==> src/rtl/logic_op_server.sv <==
// Slice-serial 8-op bitwise server: rsp_valid rises NSLICE+1 cycles after acceptance; result held until rsp_ready.
// Single-outstanding (req_ready only in IDLE); `LOGIC_OP_FLAGS_EN adds rsp_zero/rsp_parity outputs.
module logic_op_server #(
  parameter int WIDTH = 8,
  parameter int SLICE = 2
) (
  input  logic             clk,
  input  logic             rst_n,
  input  logic             req_valid,
  output logic             req_ready,
  input  logic [2:0]       req_op,
  input  logic [WIDTH-1:0] req_a,
  input  logic [WIDTH-1:0] req_b,
  output logic             rsp_valid,
  input  logic             rsp_ready,
  output logic [WIDTH-1:0] rsp_result,
  output logic             rsp_err,
  output logic             busy
`ifdef LOGIC_OP_FLAGS_EN
  ,
  output logic             rsp_zero,
  output logic             rsp_parity
`endif
);

  localparam int NSLICE = WIDTH / SLICE;
  localparam int CW     = (NSLICE > 1) ? $clog2(NSLICE) : 1;

  if ((WIDTH % SLICE) != 0) begin : g_slice_chk
    $error("logic_op_server: WIDTH must be a multiple of SLICE");
  end

  typedef enum logic [1:0] {S_IDLE, S_BUSY, S_DONE} state_e;

  state_e           state_q;
  logic [2:0]       op_q;
  logic [WIDTH-1:0] a_q, b_q, res_q, res_d;
  logic [CW-1:0]    cnt_q;
  logic             req_ready_q, rsp_valid_q, rsp_err_q, busy_q;
  logic [SLICE-1:0] sl_a, sl_b, sl_r;
  logic             last_slice;
  int               idx;

`ifdef LOGIC_OP_FLAGS_EN
  logic zacc_q, zacc_d, pacc_q, pacc_d, zero_q, parity_q;
`endif

  always_comb begin
    idx        = int'(cnt_q) * SLICE;
    sl_a       = a_q[idx +: SLICE];
    sl_b       = b_q[idx +: SLICE];
    last_slice = (cnt_q == CW'(NSLICE - 1));
    case (op_q)
      3'd0:    sl_r = sl_a & sl_b;
      3'd1:    sl_r = sl_a | sl_b;
      3'd2:    sl_r = sl_a ^ sl_b;
      3'd3:    sl_r = ~sl_a;
      3'd4:    sl_r = ~(sl_a | sl_b);
      3'd5:    sl_r = ~(sl_a & sl_b);
      3'd6:    sl_r = ~(sl_a ^ sl_b);
      default: sl_r = '0;
    endcase
    res_d             = res_q;
    res_d[idx +: SLICE] = sl_r;
`ifdef LOGIC_OP_FLAGS_EN
    zacc_d = zacc_q & ~(|sl_r);
    pacc_d = pacc_q ^ (^sl_r);
`endif
  end

  always_ff @(posedge clk or negedge rst_n) begin
    if (!rst_n) begin
      state_q     <= S_IDLE;
      op_q        <= '0;
      a_q         <= '0;
      b_q         <= '0;
      res_q       <= '0;
      cnt_q       <= '0;
      req_ready_q <= 1'b1;
      rsp_valid_q <= 1'b0;
      rsp_err_q   <= 1'b0;
      busy_q      <= 1'b0;
`ifdef LOGIC_OP_FLAGS_EN
      zacc_q      <= 1'b0;
      pacc_q      <= 1'b0;
      zero_q      <= 1'b0;
      parity_q    <= 1'b0;
`endif
    end else begin
      case (state_q)
        S_IDLE: begin
          if (req_valid) begin
            op_q        <= req_op;
            a_q         <= req_a;
            b_q         <= req_b;
            res_q       <= '0;
            cnt_q       <= '0;
            rsp_err_q   <= 1'b0;
            req_ready_q <= 1'b0;
            busy_q      <= 1'b1;
            state_q     <= S_BUSY;
`ifdef LOGIC_OP_FLAGS_EN
            zacc_q      <= 1'b1;
            pacc_q      <= 1'b0;
            zero_q      <= 1'b0;
            parity_q    <= 1'b0;
`endif
          end
        end
        S_BUSY: begin
          res_q <= res_d;
          cnt_q <= cnt_q + CW'(1);
`ifdef LOGIC_OP_FLAGS_EN
          zacc_q <= zacc_d;
          pacc_q <= pacc_d;
`endif
          if (last_slice) begin
            busy_q      <= 1'b0;
            rsp_valid_q <= 1'b1;
            rsp_err_q   <= (op_q == 3'd7);
            state_q     <= S_DONE;
`ifdef LOGIC_OP_FLAGS_EN
            // An illegal opcode reports no flags even though its result is zero.
            zero_q      <= (op_q != 3'd7) & zacc_d;
            parity_q    <= pacc_d;
`endif
          end
        end
        S_DONE: begin
          if (rsp_ready) begin
            rsp_valid_q <= 1'b0;
            req_ready_q <= 1'b1;
            state_q     <= S_IDLE;
          end
        end
        default: state_q <= S_IDLE;
      endcase
    end
  end

  assign req_ready  = req_ready_q;
  assign rsp_valid  = rsp_valid_q;
  assign rsp_result = res_q;
  assign rsp_err    = rsp_err_q;
  assign busy       = busy_q;
`ifdef LOGIC_OP_FLAGS_EN
  assign rsp_zero   = zero_q;
  assign rsp_parity = parity_q;
`endif

endmodule

==> config.mk <==
export PLATFORM = ihp-sg13g2
export DESIGN_NAME = logic_op_server
export DESIGN_NICKNAME = d
export VERILOG_FILES = /design/src/rtl/logic_op_server.sv
export SDC_FILE = /design/constraint.sdc
export NUM_CORES = 1
export LEC_CHECK = 0
export BUFFER_PORTS_ARGS = -buffer_cell sg13g2_buf_2
export CORE_UTILIZATION = 35
export CTS_BUF_LIST = sg13g2_buf_16
export DETAILED_ROUTE_END_ITERATION = 7
export GPL_TIMING_DRIVEN = 1
export HOLD_SLACK_MARGIN = 0.05
export PLACE_DENSITY = 0.62
export SLEW_MARGIN = 20
export SYNTH_ARGS = -nofsm -noshare
export SYNTH_HDL_FRONTEND = slang
export SYNTH_SLANG_ARGS = --single-unit
==> constraint.sdc <==
create_clock -name clk -period 1.32 [get_ports clk]
set_input_delay 0.198 -clock clk [delete_from_list [all_inputs] [get_ports clk]]
set_output_delay 0.198 -clock clk [all_outputs]
set_load 0.02 [all_outputs]
==> impl_results.md, run 1 <==
* Max-fanout violation count at 0
* Setup-failing EPs final at 0
* Initial antenna violation count at 0
* Slowest-stage cell, CP: dfrbpq_1
* Routed via count at around 1400
* Starting Density at between 30% and 40%
* Nature of the critical path startpoint: flop
* Gate count after technology mapping at approximately 180
* Total track usage at roughly 4.7%
* NetSw at 1490 uW
* Cell area after synthesis at approximately 3500 um^2
* Status: finished clean
* Vias per std cell at around 6.0
* Yosys warns at 1
* Register area share after synthesis at between 40% and 50%
* Synth area leaders: dfrbpq_1 50%, mux2_1 14%, o21ai_1 7.1%
* Library cells used by synthesis at 23
* Max IR drop VDD at around 15000 uV
* CORE AREA at roughly 9300 um^2
* RSZ-0062 raised after global routing: false
* Max Cap Viol at 0
* Number of fill cells at about 560
* CTS root buffer: buf_16
* Routed WL at about 5800 um
* # Taps at 0
* Final hold violation count at 0
* Syn_area_per_cell at 18.9 um^2
* Worst Hold Class: input port to flop
* CP dominant cell by count: mux2_1
* Dominant cell type by area after synthesis: dfrbpq_1
* Critical Path End Type: flop
* CP Max Fanout at 8
* DRT iter0 DRCs at 30
* Io pins at 35
* Post-cts gate resize count at 0
* Sequential Power Share at between 40% and 50%
* Total gr overflow at 0
* Total CTS buffers at 9
* PD cells at between 1000 and 1500 nW/um^2
* Largest net degree at the start of global routing at 9
* Post-CTS Setup Inserts at 0
* Placed Area at approximately 3800 um^2
* Drt first pass iters at 4
* Setup TNS at 0 ps
* WP data required at between 1000 and 1500 ps
* Post-synth net total at around 200
* Fin util at between 40% and 50%
* Share of layout cells above drive strength 1 at ~22%
* Nets at 260
* Post-route cell area at approximately 4200 um^2
* Peak Freq at 843 MHz
* TritonCTS clock tree: done
* Antenna Nets Post-Route at 0
* Die width at between 100 and 150 um
* Post-CTS Hold Buffers at 0
* H-tree depth at 3
* Clock transition at the registers of the reported paths at around 20 ps
* Top_reg_cell synth: dfrbpq_1
* Leak Pwr at about 0.35 uW
* Setup CP Type: flop to flop
* Area grow syn2layout at 22.5%
* Clock Latency Late Sink at about 160 ps
* Max Slew Vio Count at 0
* Synth top area share at roughly 50%
* Hold slack at ~200 ps
* Combinational power share at 32.7%
* Min Tclk post-route at 1190 ps
* Worst Max-Slew Pin Slew at between 200 and 300 ps
* Die Span Y at roughly 130 um
* Port buffer count at 34
* First-pass GRT wire length at roughly 9000 um
* Slew headroom at 89.9%
* WL/cell at around 24 um
* Sw Ratio at approximately 27%
* Final Skew at 2.06 ps
* Largest stage delay on the critical path at 190 ps
* CP cell instances: buf_2 > mux2_1 > mux2_1 > a21oi_1 > o21ai_1 > nand3_1
* Placer Congestion at 0.489
* Longest Clk Path Bufs at 2
* DRC violations left at 0
* Antenna cells at 0
* Die area at roughly 18000 um^2
* Clock Sinks at 35
* Row Count at 25
* Final worst path period share at 89.9%
* Number of global-route vias before repair at 1524
* Post-DP HPWL at approximately 4600 um
* Clock power frac at around a quarter
* Internal power at 3990 uW
* Crit path DAT at 1220 ps
* Total power at 5480 uW
* Post-synthesis register bit count at 35
## final cells by class
class | instances | area (um^2) | area share [%]
Multi-Input combinational cell | 129 | 1550 | 36.6
Clock buffer | 9 | 408 | 9.65
Clock inverter | 5 | 27.2 | 0.643
Sequential cell | 35 | 1720 | 40.6
Inverter | 9 | 49.0 | 1.16
Timing Repair Buffer | 53 | 483 | 11.4
## cell families after synthesis
kind of cell | after synthesis | share of synthesized area (%)
DFF | 35 | 49.6
buffers and inverters | 19 | 5.78
muxes | 30 | 18.1
AOI/OAI and AO/OA | 39 | 11.3
and+or+nand+nor | 60 | 15.2
## Yosys cell counts (5+ instances only)
cell type	n
and2_1	5
nand3_1	17
dfrbpq_1	35
nand2_1	11
mux2_1	26
nand2b_1	7
nor2_1	6
o21ai_1	27
nor3_1	5
inv_1	9
## sequential cells by signal (all words and copies together), names as in the netlist
signal	cells
a_q	8
b_q	8
busy	1
req_ready	1
cnt_q	2
rsp_result	8
op_q	3
rsp_err	1
rsp_valid	1
state_q	2
## cells in the final DEF, fill, tap and decap left out
cell,instances
mux2_1,26
or3_1,2
nor3_1,4
nor3_2,1
nand2_1,11
a21oi_2,4
a21oi_1,3
nor2_1,6
buf_1,15
nand4_1,2
dfrbpq_2,1
o21ai_1,27
mux4_1,4
a21o_1,4
buf_8,2
nand3_1,17
buf_2,36
a22oi_1,1
and2_1,5
nor2b_1,2
or2_1,3
dfrbpq_1,34
nand2b_1,7
buf_16,9
inv_1,14
## routing by layer
layer | up-vias | wire length, um | GRT usage, %
Metal4 | 0 | 35 | 0
Metal1 | 793 | - | -
Metal3 | 9 | 2900 | 8.96
Metal5 | - | 0 | 0
Metal2 | 631 | 2900 | 9.91
## power by group through the flow
stage	Clock (uW)	Sequential, uW	Combinational, uW
after global placement	0	2340	1770
after global routing	1430	2390	1970
after CTS	1390	2340	1800
after detailed placement	0	2340	1790
after floorplan	0	2300	1440
final	1370	2320	1790
## path summary, 6_finish.rpt
kind                       slack [ps]  cells past startpoint             to           from
setup / recovery                  130                      6  rsp_result[2]       cnt_q[1]
hold / removal                    200                      2     state_q[1]      rsp_ready
setup reg to reg                  130                      6  rsp_result[2]       cnt_q[1]
hold reg to reg                   300                      2  rsp_result[1]  rsp_result[1]
max in group asynchronous         640                      3      rsp_valid          rst_n
min in group asynchronous         230                      1         a_q[4]          rst_n
## through the flow
stage          setup WS, ps  cells
6_report                134    240
5_1_grt                27.5    240
4_1_cts                25.7    240
3_5_place_dp           39.0    226
3_3_place_gp            101    226
2_1_floorplan           255    183
## critical path, delay by kind of cell, from the launching register on
kind,cells,cell delay [ps]
AND/OR/NAND/NOR,1,100
buffers and inverters,1,150
multiplexers,2,330
AO/OA/AOI/OAI,2,290
flip-flops,1,190
Power figures use the tool's default switching activity.
==> run 2, diff against run 1 <==
- ABC_AREA: unset -> 1
- PLACE_DENSITY: 0.62 -> 0.63
==> run 2 against run 1 <==
Compared with the run above: total power grew 0.63%; final cell count grew 14%; combinational power grew 3%; register-to-register slack got worse by 40 ps; cell area down 1.2%; sequential share of layout area up 0.54 points; largest cell class unchanged; via count barely moved; routed wire length up 2.4%; die area down 1.6%; non-clock buffer count shrank 2.
==> impl_results.md, run 2 <==
* Min-Delay Path Depth at 2 (unchanged)
* Post-Layout Cell Count at 274 (was 240)
* Starting Density at 36.5% (was 37.0%)
* Combinational power share at 33.4% (was 32.7%)
* CP dominant cell by count: nand2_1 (was mux2_1)
* Area grow syn2layout at 23.6% (was 22.5%)
* Setup-failing EPs final at 0 (unchanged)
* Setup CP Type: flop to flop (unchanged)
* Slowest-stage cell, CP: dfrbpq_2 (was dfrbpq_1)
* Clock Sinks at 35 (unchanged)
* Most common cell in the netlist: nand2_1 (was dfrbpq_1)
* Number of global-route vias before repair at 1597 (was 1524)
* H-tree depth at 3 (unchanged)
* NetSw at 1630 uW (was 1490 uW)
* Fin util at 45.2% (was 45.3%)
* Clock transition at the registers of the reported paths at 20 ps (about the same)
* Largest net degree at the start of global routing at 9 (unchanged)
* CTS root buffer: buf_16 (unchanged)
* Post-DP HPWL at 4780 um (was 4630 um)
* Share of layout cells above drive strength 1 at 26.3% (was 22.1%)
* Drt first pass iters at 4 (unchanged)
* Synth area leaders: dfrbpq_1 51%, nand2_1 9.7%, mux2_1 7.0% (was dfrbpq_1 50%, mux2_1 14%, o21ai_1 7.1%)
* Most frequent cells after synthesis: 45 x nand2_1, 35 x dfrbpq_1, 22 x inv_1 (was 35 x dfrbpq_1, 27 x o21ai_1, 26 x mux2_1)
* Worst Max-Slew Pin Slew at 223 ps (was 253 ps)
* Hold_sp: rsp_ready (unchanged)
* Row Count at 25 (unchanged)
* Worst Hold Class: input port to flop (unchanged)
* Post-synthesis register bit count at 35 (unchanged)
* Port buffer count at 34 (unchanged)
* R2R Setup Slk at 100 ps (was 130 ps)
* PD cells at 1320 nW/um^2 (was 1290 nW/um^2)
* Family with the most delay on the worst path: simple AND/OR/NAND/NOR gates (was multiplexers)
* Vias per std cell at 5.23 (was 5.97)
* Clock Latency Late Sink at 160 ps (about the same)
* Critical Path End Type: flop (unchanged)
* CP cell instances: inv_8 > buf_1 > nor3_1 > nor2_2 > nor2_2 > inv_1 > nand2_1 > nand2b_2 > nand2_1 > nand2_2 > nand2_1 > nand2_1 (was buf_2 > mux2_1 > mux2_1 > a21oi_1 > o21ai_1 > nand3_1)
* TritonCTS clock tree: done (unchanged)
* Syn_area_per_cell at 15.8 um^2 (was 18.9 um^2)
* Setup TNS at 0 ps (unchanged)
* Largest stage delay on the critical path at 230 ps (was 190 ps)
* Max-fanout violation count at 0 (unchanged)
* Metal2 Wirelength at 3350 um (was 2900 um)
* Leak Pwr at 0.340 uW (was 0.347 uW)
* Metal4 WL at 29 um (was 35 um)
* Routed WL at 5970 um (was 5830 um)
* Post-CTS Hold Buffers at 0 (unchanged)
* Min Tclk post-route at 1220 ps (was 1190 ps)
* Sw Ratio at 29.5% (was 27.2%)
* Crit path DAT at 1250 ps (was 1220 ps)
* Most common cell after layout, fill and taps aside: nand2_1 (was buf_2)
* Dominant cell type by area after synthesis: dfrbpq_1 (unchanged)
* Die Span Y at 133 um (was 134 um)
* First-pass GRT wire length at 9580 um (was 9160 um)
* Final Skew at 4.88 ps (was 2.06 ps)
* Nature of the critical path startpoint: flop (unchanged)
* CP bufs+invs at 3 (was 1)
* Routed via count at 1432 (was 1433)
* Post-synthesis mux area share at 6.97% (was 18.1%)
* Combinational family with the most area after synthesis: simple AND/OR/NAND/NOR gates (was multiplexers)
* Initial antenna violation count at 0 (unchanged)
* Die width at 133 um (was 134 um)
* Internal power at 3880 uW (was 3990 uW)
* Total track usage at 4.99% (was 4.71%)
* Routed wire length on Metal3 at 2590 um (was 2900 um)
* Reg2Reg Launch Point: cnt_q[1] (unchanged)
* Placed insts at 260 (was 226)
* Max IR drop VDD at 9220 uV (was 15000 uV)
* Library cells used by synthesis at 26 (was 23)
* Total CTS buffers at 9 (unchanged)
* CORE AREA at 9250 um^2 (was 9340 um^2)
* CP Max Fanout at 8 (unchanged)
* Final hold violation count at 0 (unchanged)
* Highest metal used: Metal4 (unchanged)
* Xor/xnor share of the synthesized area at 0.429% (was 0%)
* Compound-Gate Fraction of Synth Area at 5.36% (was 11.3%)
* Clock power frac at 24.8% (was 24.9%)
* Antenna Nets Post-Route at 0 (unchanged)
* Peak Freq at 819 MHz (was 843 MHz)
* Post-CTS Setup Inserts at 0 (unchanged)
* Simple logic cell fraction of the synthesized area at 29.5% (was 15.2%)
* WP data required at 1350 ps (about the same)
* Yosys warns at 1 (unchanged)
* Cell area after synthesis at 3380 um^2 (was 3450 um^2)
* Reg2reg end: rsp_result[4] (was rsp_result[2])
* Endpoint, Worst Hold: state_q[1] (unchanged)
* Reg2reg path depth at 12 (was 6)
* Io pins at 35 (unchanged)
* Synth top area share at 50.7% (was 49.6%)
* RSZ-0062 raised after global routing: false (unchanged)
* Status: finished clean (unchanged)
* Nets at 294 (was 260)
* Longest Clk Path Bufs at 2 (unchanged)
* Slew headroom at 91.1% (was 89.9%)
* DRT iter0 DRCs at 62 (was 30)
* # Taps at 0 (unchanged)
* Die area at 17800 um^2 (was 18000 um^2)
* Register area share after synthesis at 50.7% (was 49.6%)
* Max Cap Viol at 0 (unchanged)
* Antenna cells at 0 (unchanged)
* WL/cell at 21.8 um (was 24.3 um)
* Number of fill cells at 583 (was 563)
* Gate count after technology mapping at 214 (was 183)
* Total gr overflow at 0 (unchanged)
* DRC violations left at 0 (unchanged)
* Sequential Power Share at 41.8% (was 42.4%)
* Top_reg_cell synth: dfrbpq_1 (unchanged)
* Max Slew Vio Count at 0 (unchanged)
* Post-synth net total at 237 (was 206)
* Placer Congestion at 0.465 (was 0.489)
* Commonest non-fill, non-tap cells in the layout: 45 x nand2_1, 38 x buf_2, 33 x dfrbpq_1 (was 36 x buf_2, 34 x dfrbpq_1, 27 x o21ai_1)
* Final worst path period share at 92.5% (was 89.9%)
==> run 2: cell types whose count changed after synthesis, sizes merged, moves of 5 or more <==
cell / before / now
and2: 5 / 0
buf: 10 / 5
inv: 9 / 24
mux2: 26 / 13
nand2: 11 / 52
nand3: 17 / 12
nor2: 6 / 26
nor3: 5 / 15
o21ai: 27 / 14
==> run 2: final cells by class <==
| type | instances | area (um^2) | share of cell area (%) |
|---|---|---|---|
| repair buffers | 51 | 446 | 10.7 |
| inverters | 24 | 145 | 3.47 |
| flip-flops and latches | 35 | 1720 | 41.1 |
| clock buffers | 9 | 408 | 9.77 |
| multi-input cells | 150 | 1440 | 34.3 |
| clock inverters | 5 | 27.2 | 0.651 |
==> run 2: how the worst max path moves through the flow <==
stage / cells past startpoint / end / startpoint / slack (ps)
final: 12 / rsp_result[4] / cnt_q[1] / 100
after global routing: 12 / rsp_result[4] / cnt_q[1] / 0.2
after CTS: 12 / rsp_result[4] / cnt_q[1] / 40
after detailed placement: 10 / rsp_result[1] / cnt_q[1] / 50
after global placement: 10 / rsp_result[5] / cnt_q[1] / 70
after floorplan: 11 / rsp_result[7] / cnt_q[1] / 260
==> run 2: worst register-to-register path, stage by stage (launching register included) <==
cell,delay [ps]
dfrbpq_2,230
inv_8,50
buf_1,120
nor3_1,150
nor2_2,80
nor2_2,70
inv_1,50
nand2_1,40
nand2b_2,40
nand2_1,40
nand2_2,100
nand2_1,60
nand2_1,70
==> run 2: repair_timing <==
action                                  CTS  global route
resized for setup                         0             3
endpoints found under the setup margin    0             8
hold endpoints to repair                  0             0
==> run 2: logic make-up after synthesis <==
| logic type | after synthesis |
|---|---|
| and+or+nand+nor | 117 |
| DFF | 35 |
| buffers and inverters | 29 |
| AOI/OAI and AO/OA | 19 |
| muxes | 13 |
| xor gates and xnor gates | 1 |
==> run 2: stage by stage <==
stage               total power (uW)  worst slack (ps)  hold slack, ps  cell area [um^2]
floorplan                       3730               256             279              3380
global route                    5860             0.241             204              4180
global placement                4130              72.7             280              3730
finish                          5510              98.5             194              4180
CTS                             5540              42.1             183              4170
detailed placement              4150              45.9             284              3730
==> run 2: power groups by stage <==
stage               clock network, uW  registers (uW)  logic [uW]
floorplan                           0            2310        1420
global route                     1430            2350        2080
global placement                    0            2310        1820
finish                           1370            2300        1840
detailed placement                  0            2310        1840
CTS                              1390            2300        1850
==> run 2: metal layers <==
metal / vias up / global-route usage, %
Metal1: 835 / -
Metal2: 589 / 12.6
Metal3: 8 / 7.92
Metal4: 0 / 0
Metal5: - / 0
==> run 3, diff against run 2 <==
- RECOVER_POWER: unset -> 50
==> run 3 against run 2 <==
Compared with the run above: sequential power hardly changed; maximum frequency barely moved; routed wire length about the same; hold slack hardly changed; first-iteration DRC count unchanged; register-to-register slack about the same; clock skew about the same; largest cell class unchanged; clock-buffer cell count unchanged; setup slack about the same; largest power group unchanged; critical path type unchanged.
==> impl_results.md, run 3 (synthesis gave the netlist of run 2 again) <==
* PD cells at 1320 nW/um^2 (about the same)
* Share of layout cells above drive strength 1 at 23.7% (was 26.3%)
* Placed insts at 260 (unchanged)
* Most common cell after layout, fill and taps aside: nand2_1 (unchanged)
* DRC violations left at 0 (unchanged)
* Vias per std cell at 5.22 (was 5.23)
* Antenna cells at 0 (unchanged)
* Nets at 294 (unchanged)
* Area grow syn2layout at 23.2% (was 23.6%)
* Max IR drop VDD at 9220 uV (about the same)
* Max Cap Viol at 0 (unchanged)
* Placer Congestion at 0.465 (unchanged)
* H-tree depth at 3 (unchanged)
* Total track usage at 4.99% (unchanged)
* Die width at 133 um (unchanged)
* Row Count at 25 (unchanged)
* CORE AREA at 9250 um^2 (unchanged)
* Critical Path End Type: flop (unchanged)
* Longest Clk Path Bufs at 2 (unchanged)
* Post-DP HPWL at 4780 um (unchanged)
* Crit path DAT at 1250 ps (about the same)
* # Taps at 0 (unchanged)
* Metal2 Resource Use GR at 12.6% (unchanged)
* Slowest-stage cell, CP: dfrbpq_2 (unchanged)
* Busiest grt layer: Metal2 (unchanged)
* Endpoint, Worst Hold: state_q[1] (unchanged)
* Setup CP Type: flop to flop (unchanged)
* Metal4 usage at 0% (unchanged)
* Routed via count at 1431 (was 1432)
* First-pass GRT wire length at 9580 um (unchanged)
* Reg2reg end: rsp_result[4] (unchanged)
* Slew headroom at 90.8% (was 91.1%)
* Worst Hold Class: input port to flop (unchanged)
* Post-CTS Setup Inserts at 0 (unchanged)
* Final hold violation count at 0 (unchanged)
* Total CTS buffers at 9 (unchanged)
* Clock Latency Late Sink at 160 ps (about the same)
* Largest stage delay on the critical path at 230 ps (about the same)
* Commonest non-fill, non-tap cells in the layout: 45 x nand2_1, 33 x dfrbpq_1, 31 x buf_2 (was 45 x nand2_1, 38 x buf_2, 33 x dfrbpq_1)
* WL/cell at 21.8 um (about the same)
* Leak Pwr at 0.340 uW (about the same)
* CP dominant cell by count: nand2_1 (unchanged)
* Post-Layout Cell Count at 274 (unchanged)
* Setup TNS at 0 ps (unchanged)
* R2R Setup Slk at 100 ps (about the same)
* Max-fanout violation count at 0 (unchanged)
* Peak Freq at 819 MHz (about the same)
* Antenna Nets Post-Route at 0 (unchanged)
* Die Span Y at 133 um (unchanged)
* Number of global-route vias before repair at 1597 (unchanged)
* WP data required at 1350 ps (about the same)
* Drt first pass iters at 4 (unchanged)
* Metal3 Use GR at 7.92% (unchanged)
* Clock transition at the registers of the reported paths at 20 ps (about the same)
* Fin util at 45.0% (was 45.2%)
* Routed WL at 5970 um (about the same)
* CTS root buffer: buf_16 (unchanged)
* Largest net degree at the start of global routing at 9 (unchanged)
* Io pins at 35 (unchanged)
* Reg2Reg Launch Point: cnt_q[1] (unchanged)
* RSZ-0062 raised after global routing: false (unchanged)
* CP Max Fanout at 8 (unchanged)
* Max Slew Vio Count at 0 (unchanged)
* Worst Max-Slew Pin Slew at 231 ps (was 223 ps)
* Status: finished clean (unchanged)
* Clock Sinks at 35 (unchanged)
* Starting Density at 36.5% (unchanged)
* Initial antenna violation count at 0 (unchanged)
* Setup-failing EPs final at 0 (unchanged)
* DRT iter0 DRCs at 62 (unchanged)
* TritonCTS clock tree: done (unchanged)
* Min Tclk post-route at 1220 ps (about the same)
* Final Skew at 4.85 ps (was 4.88 ps)
* Reg2reg path depth at 12 (unchanged)
* Min-Delay Path Depth at 2 (unchanged)
* Nature of the critical path startpoint: flop (unchanged)
* Final worst path period share at 92.5% (about the same)
* Hold_sp: rsp_ready (unchanged)
* Die area at 17800 um^2 (unchanged)
* Port buffer count at 34 (unchanged)
* Total gr overflow at 0 (unchanged)
* CP cell instances: inv_8 > buf_1 > nor3_1 > nor2_2 > nor2_2 > inv_1 > nand2_1 > nand2b_2 > nand2_1 > nand2_2 > nand2_1 > nand2_1 (unchanged)
run 3: cell types whose count changed in the layout (fill, tap and decap cells not counted):
cell   change
buf_2      -7
buf_1      +7
run 3: power breakdown:
group	internal [uW]	total (uW)	switching (uW)
Clock	999	1370	369
Sequential	2100	2300	207
Combinational	778	1830	1050
run 3: worst max-delay path by stage:
stage | from | endpoint | slack (ps)
floorplan | cnt_q[1] | rsp_result[7] | 260
global placement | cnt_q[1] | rsp_result[5] | 70
detailed placement | cnt_q[1] | rsp_result[1] | 50
CTS | cnt_q[1] | rsp_result[4] | 40
global route | cnt_q[1] | rsp_result[4] | 0.2
finish | cnt_q[1] | rsp_result[4] | 100
run 3: through the flow:
stage	power [uW]	hold slack [ps]	cell area [um^2]	setup slack (ps)
after CTS	5540	183	4170	42.1
after global routing	5850	204	4170	0.241
after floorplan	3730	279	3380	256
after detailed placement	4150	284	3730	45.9
final	5500	194	4170	98.4
after global placement	4130	280	3730	72.7
run 3: area by class of cell:
type / instances / area (um^2)
Clock buffer: 9 / 408
Clock inverter: 5 / 27.2
Fill cell: 584 / 5090
Inverter: 24 / 145
Multi-Input combinational cell: 150 / 1440
Sequential cell: 35 / 1720
Timing Repair Buffer: 51 / 434
run 3: timing repair:
| action | CTS | global route |
|---|---|---|
| endpoints found under the setup margin | 0 | 8 |
| resized for setup | 0 | 3 |
| hold buffers | 0 | 0 |
run 3: worst max-delay path, delay by kind of cell (launching register included):
family	cells	cell delay, ps
flip-flops	1	230
AND/OR/NAND/NOR	9	650
buffers and inverters	3	220
run 3: layer usage:
layer,routed length (um),share of wire (%),vias to the layer above
Metal5,0,0,-
Metal4,29,0.49,0
Metal3,2590,43,8
Metal2,3350,56,588
Metal1,-,-,835
